`src/rtl/haz_pkg.sv`:
```
// Shared types and helpers for the pipeline hazard scoreboard.
// Holds the per-stage slot record, the forward-select code and clog2.
package haz_pkg;

    // Slot records carry the register address zero-extended to this width,
    // so one struct serves any AW up to RD_W.
    localparam int RD_W = 16;

    // Forward select meaning "take the operand from the register file".
    localparam int FWD_RF = 0;

    typedef struct packed {
        logic            valid;
        logic [RD_W-1:0] rd;
        logic            load;
    } slot_t;

    function automatic int clog2(input int v);
        int r;
        r = 0;
        while ((1 << r) < v) r++;
        return r;
    endfunction

endpackage

```
`src/rtl/haz_src_match.sv`:
```
// Youngest-match priority encoder for one source operand.
// Ports: slots (scoreboard), src_addr/src_used (operand) -> fwd_sel, hazard.
module haz_src_match
    import haz_pkg::*;
#(
    parameter int AW       = 5,
    parameter int DEPTH    = 3,
    parameter int LOAD_LAT = 1,
    parameter int SW       = 2
) (
    input  slot_t [DEPTH-1:0] slots,
    input  logic [AW-1:0]     src_addr,
    input  logic              src_used,
    output logic [SW-1:0]     fwd_sel,
    output logic              hazard
);

    logic hit;

    always_comb begin
        fwd_sel = SW'(FWD_RF);
        hazard  = 1'b0;
        hit     = 1'b0;
        if (src_used && src_addr != '0) begin
            // Scan from EX outward; the first hit is the youngest writer.
            for (int k = 0; k < DEPTH; k++) begin
                if (!hit && slots[k].valid &&
                    slots[k].rd == RD_W'(src_addr)) begin
                    hit = 1'b1;
                    // The WB slot writes through the register file.
                    if (k != DEPTH - 1)
                        fwd_sel = SW'(k + 1);
                    hazard = slots[k].load && (k < LOAD_LAT);
                end
            end
        end
    end

endmodule

```
`src/rtl/pipe_hazard_scoreboard.sv`:
```
// Forwarding / load-use scoreboard beside the ID stage.
// In: clk, reset, iss_*, src_addr, src_used, freeze, flush.
// Out: stall, fwd_sel (per source), inflight.
// Optional HAZ_PERF_CNT_EN adds stall_cycles and fwd_hits counters.
module pipe_hazard_scoreboard
    import haz_pkg::*;
#(
    parameter  int NSRC     = 2,
    parameter  int AW       = 5,
    parameter  int LOAD_LAT = 1,
    localparam int DEPTH    = LOAD_LAT + 2,
    localparam int SW       = clog2(DEPTH),
    localparam int IW       = clog2(DEPTH + 1)
) (
    input  logic             clk,
    input  logic             reset,
    input  logic             iss_valid,
    input  logic             iss_we,
    input  logic [AW-1:0]    iss_rd,
    input  logic             iss_load,
    input  logic [NSRC*AW-1:0] src_addr,
    input  logic [NSRC-1:0]  src_used,
    input  logic             freeze,
    input  logic             flush,
    output logic             stall,
    output logic [NSRC*SW-1:0] fwd_sel,
    output logic [IW-1:0]    inflight
`ifdef HAZ_PERF_CNT_EN
    ,
    output logic [31:0]      stall_cycles,
    output logic [31:0]      fwd_hits
`endif
);

    slot_t [DEPTH-1:0] slots;
    slot_t             new_slot;
    logic [NSRC-1:0]   haz;
    logic              issue;

    for (genvar g = 0; g < NSRC; g++) begin : g_src
        haz_src_match #(
            .AW       (AW),
            .DEPTH    (DEPTH),
            .LOAD_LAT (LOAD_LAT),
            .SW       (SW)
        ) u_match (
            .slots    (slots),
            .src_addr (src_addr[g*AW +: AW]),
            .src_used (src_used[g]),
            .fwd_sel  (fwd_sel[g*SW +: SW]),
            .hazard   (haz[g])
        );
    end

    assign stall = iss_valid && !flush && (|haz);
    assign issue = iss_valid && !stall && !flush;

    // r0 writes are dropped here so they can never match a source.
    always_comb begin
        new_slot       = '0;
        new_slot.valid = issue && iss_we && (iss_rd != '0);
        if (new_slot.valid) begin
            new_slot.rd   = RD_W'(iss_rd);
            new_slot.load = iss_load;
        end
    end

    always_ff @(posedge clk or posedge reset) begin
        if (reset) begin
            slots <= '0;
        end else if (!freeze) begin
            slots[0] <= new_slot;
            for (int k = 1; k < DEPTH; k++)
                slots[k] <= slots[k-1];
        end
    end

    always_comb begin
        inflight = '0;
        for (int k = 0; k < DEPTH; k++)
            inflight = inflight + IW'(slots[k].valid);
    end

`ifdef HAZ_PERF_CNT_EN
    logic stall_inc;
    logic fwd_inc;

    assign stall_inc = stall && !freeze;
    assign fwd_inc   = issue && !freeze && (|fwd_sel);

    always_ff @(posedge clk or posedge reset) begin
        if (reset) begin
            stall_cycles <= '0;
            fwd_hits     <= '0;
        end else begin
            if (stall_inc && stall_cycles != '1)
                stall_cycles <= stall_cycles + 32'd1;
            if (fwd_inc && fwd_hits != '1)
                fwd_hits <= fwd_hits + 32'd1;
        end
    end
`endif

endmodule

```
`config.mk`:
```
export PLATFORM = asap7
export DESIGN_NAME = pipe_hazard_scoreboard
export DESIGN_NICKNAME = d
export VERILOG_FILES = /design/src/rtl/haz_pkg.sv /design/src/rtl/haz_src_match.sv /design/src/rtl/pipe_hazard_scoreboard.sv
export SDC_FILE = /design/constraint.sdc
export NUM_CORES = 1
export LEC_CHECK = 0
export ABC_AREA = 0
export BUFFER_PORTS_ARGS = -buffer_cell BUFx2_ASAP7_75t_R
export CAP_MARGIN = 30
export CORE_ASPECT_RATIO = 1.2
export CORE_MARGIN = 1
export CORE_UTILIZATION = 29
export CORNER = TC
export DETAILED_ROUTE_END_ITERATION = 8
export PLACE_DENSITY = 0.53
export SKIP_LAST_GASP = 1
export SYNTH_ARGS = -nofsm -noshare
export SYNTH_HDL_FRONTEND = slang
export SYNTH_SLANG_ARGS = --single-unit
export TNS_END_PERCENT = 5
```
`constraint.sdc`:
```
# times in ps, capacitances in fF
create_clock -name clk -period 235 [get_ports clk]
set_clock_uncertainty 10 [all_clocks]
set_input_delay 11.75 -clock clk [delete_from_list [all_inputs] [get_ports clk]]
set_output_delay 11.75 -clock clk [all_outputs]
set_load 1 [all_outputs]
```
==> impl_metrics.py, run 1 <==
metrics = {
    "run_status": {
        "outcome": "finished, violations left",
        "violations": "negative setup slack",
    },
    "logic_synthesis": {
        "yosys_register_bits": 14,
        "ys_top_cells_by_area": "DFFASRHQNx1 35%, XOR2x2 21%, OA21x2 6.1%",
        "synth.distinct_cells": 21,
        "synth_top_area_share": 0.350,
        "synth_top_area_cell": "DFFASRHQNx1",
        "ys_warn_count": 1,
        "synth_area_sq_um": 15.2,
        "synth-seq-area-share": 0.350,
        "ys_dominant_reg_cell": "DFFASRHQNx1",
        "async_reset_ff_frac": 1.00,
        "syn-instance-count": 107,
        "synth.avg_cell_area_sq_um": 0.142,
    },
    "sta": {
        "finalMaxSlewViolations": 0,
        "worst_slew_pin_slew_ps": 119,
        "hold_viol_final": 0,
        "clock.fmax_mhz": 3450,
        "rsz0062_at_grt": "true",
        "maxSlewHeadroom": 0.629,
        "period_needed_ps": 290,
        "min_period_over_period": 1.23,
        "setup_viol": 13,
        "fin_ws_ps": -55.1,
        "fin_setup_tns_ps": -317,
    },
    "global_route": {
        "grt_max_degree": 22,
        "track_usage": 0.0503,
        "grt_overflow": 0,
        "grt_pass1_vias": 1169,
        "grt_pass1_wl_um": 548,
    },
    "min_path": {
        "hold_class": "input pin to async pin",
    },
    "worst_setup_path": {
        "cp.buffers_inverters": 2,
        "crit_top_cell": "BUFx3",
        "r2r_start": "slots[2]",
        "worstSetupStartpointType": "flip-flop",
        "path_max_fanout": 3,
        "crit_chain": "XOR2x2 > AND5x2 > BUFx3 > NAND2x1 > AND5x1 > BUFx3",
        "cp_data_required_time_ps": 213,
        "arrival_ps": 268,
        "critical_path_class": "flip-flop to output port",
        "slowest_delay_ps": 74,
        "crit_start": "slots[2]",
        "cp_slowest_cell": "DFFASRHQNx1",
        "path_delay_family": "flip-flops",
        "endpoint_kind": "output port",
    },
    "clock_tree": {
        "htree_levels": 1,
        "clock-sinks": 14,
        "clkTransAtPathRegs_ps": 23,
        "numCtsBuffers": 3,
        "cts_tree": "built",
        "cts_buffer_depth": 2,
        "clkLatencyLatePin_ps": 41,
        "clockRootBuffer": "BUFx2",
    },
    "power": {
        "power_density_nw_per_um2": 7910,
        "p_seq_frac": 0.393,
        "power_uw": 164,
        "swShare": 0.332,
        "combPwrFrac": 0.403,
        "clkPwrFrac": 0.204,
        "p_leak_uw": 0.0142,
        "p_int_uw": 110,
        "p_sw_uw": 54.6,
        "peakVddDrop_mv": 1.24,
    },
    "layout": {
        "diodes": 0,
        "largest_reg_flops": 14,
        "layout_common_cells": "39 x BUFx2, 20 x XOR2x2, 14 x INVx1, 14 x DFFASRHQNx1, 14 x TIEHIx1",
        "syn_to_final_growth_pct": 37.0,
        "final_common_cell": "BUFx2",
        "regMostFlops": "slots",
        "final_nets": 189,
        "drive_gt1_frac": 0.512,
        "instances_no_fill": 220,
        "top_regs": "slots: 14 flops",
    },
    "floorplanning": {
        "placementRows": 29,
        "initial_utilization": 0.297,
        "die_area_sq_um": 85.4,
        "ios": 31,
        "fp.dieW_um": 8.60,
        "core_area_sq_um": 51.2,
        "fp.dieH_um": 9.93,
    },
    "placed_design": {
        "io_buffers": 30,
        "place_inst": 208,
        "gp_congestion": 0.516,
        "dp_hpwl_um": 256,
    },
    "route": {
        "drt_iter0_markers": 34,
        "via_per_inst": 5.28,
        "drtAntennaViolNets": 0,
        "wl_per_cell_um": 1.48,
        "num_vias": 1162,
        "wirelength_um": 325,
        "drcViolationCount": 0,
        "first_pass_iters": 4,
    },
    "job": {
        "drv_cap": 0,
    },
}
==> power groups by stage <==
stage               Clock [uW]  Combinational (uW)  Sequential, uW
finish                    33.5                66.2            64.7
global route              37.8                69.7            65.3
CTS                       34.8                66.1            64.9
detailed placement           0                62.1            66.4
global placement             0                61.5            66.1
floorplan                    0                46.1            65.3
==> synth_stat cells (all sizes together), types with 3 or more instances <==
cell type,number
AND2,6
AND5,5
AO21,7
AO32,6
BUF,3
DFFASRHQN,14
INV,14
NAND2,10
OA21,9
XOR2,20
==> kinds of logic after synthesis <==
| group | share of synthesized area |
|---|---|
| AO/OA/AOI/OAI | 0.165 |
| flip-flops | 0.350 |
| adder cells (fa/ha/maj) | 0.0134 |
| buffers and inverters | 0.0644 |
| XOR/XNOR | 0.211 |
| other | 0.00288 |
| AND/OR/NAND/NOR | 0.193 |
==> through the flow <==
stage	area, sq um	hold WS [ps]	worst slack, ps	utilization
after CTS	20.7	1.04	-58.6	0.405
after global routing	20.8	2.58	-65.5	0.406
after detailed placement	19.5	33.0	-15.2	0.382
after global placement	19.5	32.7	-14.2	0.382
final	20.8	0.252	-55.1	0.406
after floorplan	15.7	9.36	4.09	-
==> routing by layer <==
| metal | global-route usage | routed length [um] | vias up |
|---|---|---|---|
| M5 | 0.0267 | 14 | 0 |
| M7 | 0 | 0 | - |
| M3 | 0.0903 | 146 | 52 |
| M4 | 0.0142 | 20 | 13 |
| M2 | 0.116 | 144 | 633 |
| M1 | - | - | 464 |
| M6 | 0 | 0 | 0 |
==> final timing paths <==
kind                            depth (start not counted)  slack [ps]    endpoint
worst max register to register                          5          -9    slots[4]
worst min register to register                          2          58   slots[53]
worst min-delay path                                    3         0.3   slots[35]
worst max-delay path                                    6         -55  fwd_sel[1]
max in group asynchronous                               3         188   slots[22]
min in group clk                                        4          15    slots[0]
==> area by class of cell <==
| type | count | area, sq um |
|---|---|---|
| clock buffer | 3 | 0.219 |
| fill | 286 | 30.4 |
| inverter | 14 | 0.612 |
| multi-input combinational | 75 | 9.20 |
| sequential | 14 | 5.31 |
| tap | 58 | 1.69 |
| tie | 14 | 0.612 |
| timing repair buffer | 42 | 3.15 |
==> what timing repair did <==
item,CTS,global route
hold buffers,7,0
endpoints found under the setup margin,13,14
resized for setup,3,0
pin swaps,10,0
hold endpoints to repair,20,0
setup buffers,1,1
==> worst register-to-register path: cells and delay by family, from the launching register on <==
family / cells / stage delay, ps
buf+inv: 1 / 29
xor+xnor: 1 / 43
compound gates: 2 / 42
flops: 1 / 74
simple gates: 1 / 43
(Power assumes the default switching activity.)
==> run 2, diff against run 1 <==
- GPL_TIMING_DRIVEN: unset -> 0
- SKIP_CTS_REPAIR_TIMING: unset -> 1
==> run 2 against run 1 <==
The flow still finishes with violations (negative setup slack). First-iteration DRC count fell by 53%. Global-route usage fell by 0.38 points. Wire length fell by 1.2%. Worst hold slack improved by 0.17 ps. Die area did not move. Cell count rose by 0.91%. Combinational power rose by 1%. Clock power barely moved. Largest power group unchanged.
==> impl_metrics.py, run 2 (synthesis gave the netlist of run 1 again) <==
metrics = {
    "clock_tree": {
        "cts_tree": "built",
        "clock-sinks": 14,
        "clkLatencyLatePin_ps": 41,
        "numCtsBuffers": 3,
        "cts_buffer_depth": 2,
        "clkTransAtPathRegs_ps": 23,
        "htree_levels": 1,
        "clockRootBuffer": "BUFx2",
    },
    "global_route": {
        "grt_max_degree": 15,
        "grt_pass1_wl_um": 507,
        "grt_overflow": 0,
        "track_usage": 0.0465,
        "grt_pass1_vias": 1173,
    },
    "layout": {
        "drive_gt1_frac": 0.518,
        "fin_area_sq_um": 21.1,
        "syn_to_final_growth_pct": 38.8,
        "layout_common_cells": "40 x BUFx2, 20 x XOR2x2, 14 x INVx1, 14 x DFFASRHQNx1, 14 x TIEHIx1",
        "regMostFlops": "slots",
        "top_regs": "slots: 14 flops",
        "diodes": 0,
        "largest_reg_flops": 14,
        "final_nets": 191,
        "instances_no_fill": 222,
        "final_common_cell": "BUFx2",
        "fin_util": 0.412,
    },
    "worst_setup_path": {
        "arrival_ps": 268,
        "slowest_delay_ps": 74,
        "cp_data_required_time_ps": 213,
        "path_max_fanout": 5,
        "endpoint_kind": "output port",
        "worstSetupStartpointType": "flip-flop",
        "crit_chain": "XOR2x2 > AND5x2 > AOI22x1 > NOR3x1 > BUFx3",
        "cp_slowest_cell": "DFFASRHQNx1",
        "critical_path_class": "flip-flop to output port",
    },
    "route": {
        "wirelength_um": 321,
        "via_per_inst": 5.18,
        "m2Wirelength_um": 131,
        "drt_iter0_markers": 16,
        "route.m4.wl_um": 17,
        "wl_m3_um": 157,
        "drcViolationCount": 0,
        "num_vias": 1150,
        "wl_per_cell_um": 1.45,
        "first_pass_iters": 2,
        "drtAntennaViolNets": 0,
    },
    "sta": {
        "fin_setup_tns_ps": -338,
        "setup_viol": 11,
        "min_period_over_period": 1.23,
        "finalMaxSlewViolations": 0,
        "worst_slew_pin_slew_ps": 116,
        "fin_ws_ps": -55.0,
        "period_needed_ps": 290,
        "hold_viol_final": 0,
        "maxSlewHeadroom": 0.637,
        "rsz0062_at_grt": "true",
        "clock.fmax_mhz": 3450,
    },
    "min_path": {
        "hold_class": "input pin to async pin",
    },
    "run_status": {
        "violations": "negative setup slack",
        "outcome": "finished, violations left",
    },
    "placed_design": {
        "gp_congestion": 0.569,
        "place_inst": 208,
        "dp_hpwl_um": 265,
        "placed_area_sq_um": 19.6,
        "io_buffers": 30,
    },
    "power": {
        "p_leak_uw": 0.0148,
        "peakVddDrop_mv": 1.61,
        "power_density_nw_per_um2": 7840,
    },
    "floorplanning": {
        "initial_utilization": 0.297,
        "ios": 31,
        "fp.dieH_um": 9.93,
        "core_area_sq_um": 51.2,
        "placementRows": 29,
        "fp.dieW_um": 8.60,
        "die_area_sq_um": 85.4,
    },
    "job": {
        "drv_cap": 0,
    },
}
run 2: changes by cell type in the layout (fill, tap and decap cells not counted), sizes merged:
| cell | previous run | this run |
|---|---|---|
| BUF | 45 | 47 |
run 2: layer usage:
layer  global-route usage  vias to the layer above  share of wire
M1                      -                      468              -
M2                 0.0952                      621           0.41
M3                 0.0910                       49           0.49
M4                 0.0133                       12          0.053
M5                 0.0288                        0          0.044
M6                      0                        0              0
M7                      0                        -              0
run 2: area by class of cell:
cell class	instances	area, sq um
fill	286	30.1
multi-input combinational	75	9.20
sequential	14	5.31
timing repair buffer	41	3.06
tap	58	1.69
inverter	14	0.612
tie	14	0.612
buffer	3	0.365
clock buffer	3	0.219
run 2: through the flow:
| step | setup WS [ps] | total power, uW | hold slack, ps |
|---|---|---|---|
| 6_report | -55.0 | 165 | 0.427 |
| 5_1_grt | -65.2 | 172 | 0.981 |
| 4_1_cts | -78.2 | 162 | -16.5 |
| 3_5_place_dp | -27.9 | 129 | 32.4 |
| 3_3_place_gp | -27.2 | 128 | 32.2 |
| 2_1_floorplan | 4.09 | 111 | 9.36 |
run 2: power by group:
part / internal, uW / switching (uW) / leakage (uW)
sequential: 58.1 / 6.77 / 0.00228
combinational: 39.1 / 27.9 / 0.0123
clock: 13.2 / 20.0 / 0.000205
run 2: worst max-delay path: cells and delay by family (launching register included):
family                 cells  cell delay (ps)
flip-flops                 1               74
AND/OR/NAND/NOR            2               62
AO/OA/AOI/OAI              1               27
XOR/XNOR                   1               42
buffers and inverters      1               20
run 2: worst paths after layout:
check,start,endpoint,slack [ps],cells past startpoint
setup / recovery,slots[4],stall,-55,5
hold / removal,reset,slots[0],0.4,3
setup reg to reg,slots[4],slots[5],-32,6
hold reg to reg,slots[35],slots[35],58,2
max in group asynchronous,reset,slots[21],189,3
min in group clk,freeze,slots[4],3,3
==> run 3, diff against run 2 <==
- CTS_BUF_LIST: unset -> BUFx16f_ASAP7_75t_R
- PLACE_DENSITY: 0.53 -> 0.51
- SYNTH_HIERARCHICAL: unset -> 1
- SYNTH_MINIMUM_KEEP_SIZE: unset -> 0
==> run 3 against run 2 <==
The flow still finishes with violations (negative setup slack). Cell count rose by 27%. First-iteration DRC count did not move. Wire length rose by 0.62%. Sequential share of layout area fell by 4.0 points. Non-clock buffer count fell by 2. Flip-flop and latch count did not move. Sequential power fell by 12%. Clock power rose to 3.5 times the previous value.
==> impl_metrics.py, run 3 <==
metrics = {
    "clock_tree": {
        "cts_buffer_depth": 2,
        "clkLatencyLatePin_ps": 35,
        "htree_levels": 1,
        "clkTransAtPathRegs_ps": 8,
        "clockRootBuffer": "BUFx16f",
        "clock-sinks": 14,
        "cts_tree": "built",
        "numCtsBuffers": 3,
    },
    "logic_synthesis": {
        "ys_warn_count": 34,
        "syn-instance-count": 125,
        "synth_area_sq_um": 17.1,
        "synth.avg_cell_area_sq_um": 0.137,
    },
    "min_path": {
        "hold_class": "input pin to flip-flop",
        "hp-start": "iss_rd[3]",
    },
    "sta": {
        "setup_viol": 12,
        "rsz0062_at_grt": "true",
        "finalMaxSlewViolations": 0,
        "hold_viol_final": 0,
        "period_needed_ps": 304,
        "min_period_over_period": 1.30,
        "hold_slack_ps": 5.67,
        "clock.fmax_mhz": 3280,
        "worst_slew_pin_slew_ps": 115,
        "fin_ws_ps": -69.4,
        "maxSlewHeadroom": 0.639,
        "fin_setup_tns_ps": -588,
    },
    "worst_setup_path": {
        "critical_path_class": "flip-flop to output port",
        "rrSetupSlack_ps": -64,
        "endpoint_kind": "output port",
        "path_max_fanout": 4,
        "worstSetupStartpointType": "flip-flop",
        "cp_data_required_time_ps": 213,
        "crit_start": "slots[5]",
        "arrival_ps": 283,
        "r2r_start": "slots[5]",
    },
    "floorplanning": {
        "fp.dieH_um": 10.4,
        "ios": 31,
        "fp.dieW_um": 9.01,
        "initial_utilization": 0.303,
        "die_area_sq_um": 93.8,
        "placementRows": 30,
        "core_area_sq_um": 56.4,
    },
    "global_route": {
        "grt_overflow": 0,
        "track_usage": 0.0439,
        "grt_pass1_wl_um": 520,
        "grt_max_degree": 15,
        "grt_pass1_vias": 1240,
    },
    "route": {
        "first_pass_iters": 3,
        "drcViolationCount": 0,
        "wl_per_cell_um": 1.15,
        "num_vias": 1314,
        "wirelength_um": 323,
        "drtAntennaViolNets": 0,
        "via_per_inst": 4.66,
        "drt_iter0_markers": 16,
    },
    "layout": {
        "diodes": 0,
        "layout_common_cells": "44 x TIELOx1, 39 x BUFx2, 20 x INVx1, 14 x DFFASRHQNx1, 14 x TIEHIx1",
        "final_nets": 249,
        "top_regs": "slots: 14 flops",
        "regMostFlops": "slots",
        "syn_to_final_growth_pct": 46.6,
        "drive_gt1_frac": 0.387,
        "final_common_cell": "TIELOx1",
        "largest_reg_flops": 14,
    },
    "power": {
        "power_density_nw_per_um2": 9270,
        "peakVddDrop_mv": 2.59,
        "p_leak_uw": 0.0181,
    },
    "job": {
        "drv_cap": 0,
    },
    "run_status": {
        "outcome": "finished, violations left",
        "violations": "negative setup slack",
    },
    "placed_design": {
        "io_buffers": 29,
        "dp_hpwl_um": 286,
        "gp_congestion": 0.495,
    },
}
run 3: final timing paths:
check,end,cells after the start
max,stall,7
min,slots[4],3
max reg2reg,slots[0],8
min reg2reg,slots[53],2
max in group asynchronous,slots[22],3
min in group asynchronous,slots[35],3
run 3: metal layers:
metal  track usage  routed length (um)  vias up
M4          0.0122                  17       21
M7               0                   0        -
M3          0.0882                 160       41
M5          0.0247                  21        0
M6               0                   0        0
M2          0.0895                 124      687
M1               -                   -      565
run 3: power breakdown:
part	switching [uW]	leakage, uW	internal, uW
registers	2.71	0.00223	54.2
logic	27.7	0.0144	31.8
clock network	28.0	0.00153	88.1
run 3: final cells by class:
cell class                 instances  area, sq um
buffer                             4        0.379
clock buffer                       3        0.962
multi-input combinational         82         10.3
tap                               60         1.75
tie                               58         2.54
inverter                          23         1.06
fill                             332         31.3
timing repair buffer              38         2.78
sequential                        14         5.31
run 3: through the flow:
stage	area, sq um	setup WS (ps)	total power [uW]	utilization	instances
2_1_floorplan	19.6	-53.0	100	-	181
3_3_place_gp	23.4	-65.8	115	0.415	270
3_5_place_dp	23.4	-65.8	115	0.415	270
4_1_cts	24.4	-72.0	231	0.432	273
5_1_grt	25.1	-76.8	240	0.444	282
6_report	25.1	-69.4	232	0.444	282
run 3: worst max-delay path, stage by stage, from the launching register on:
cell	delay, ps
DFFASRHQNx1	57
INVx2	20
XNOR2x1	26
AND5x1	40
AND4x2	38
AND2x4	22
OA211x2	24
BUFx2	18
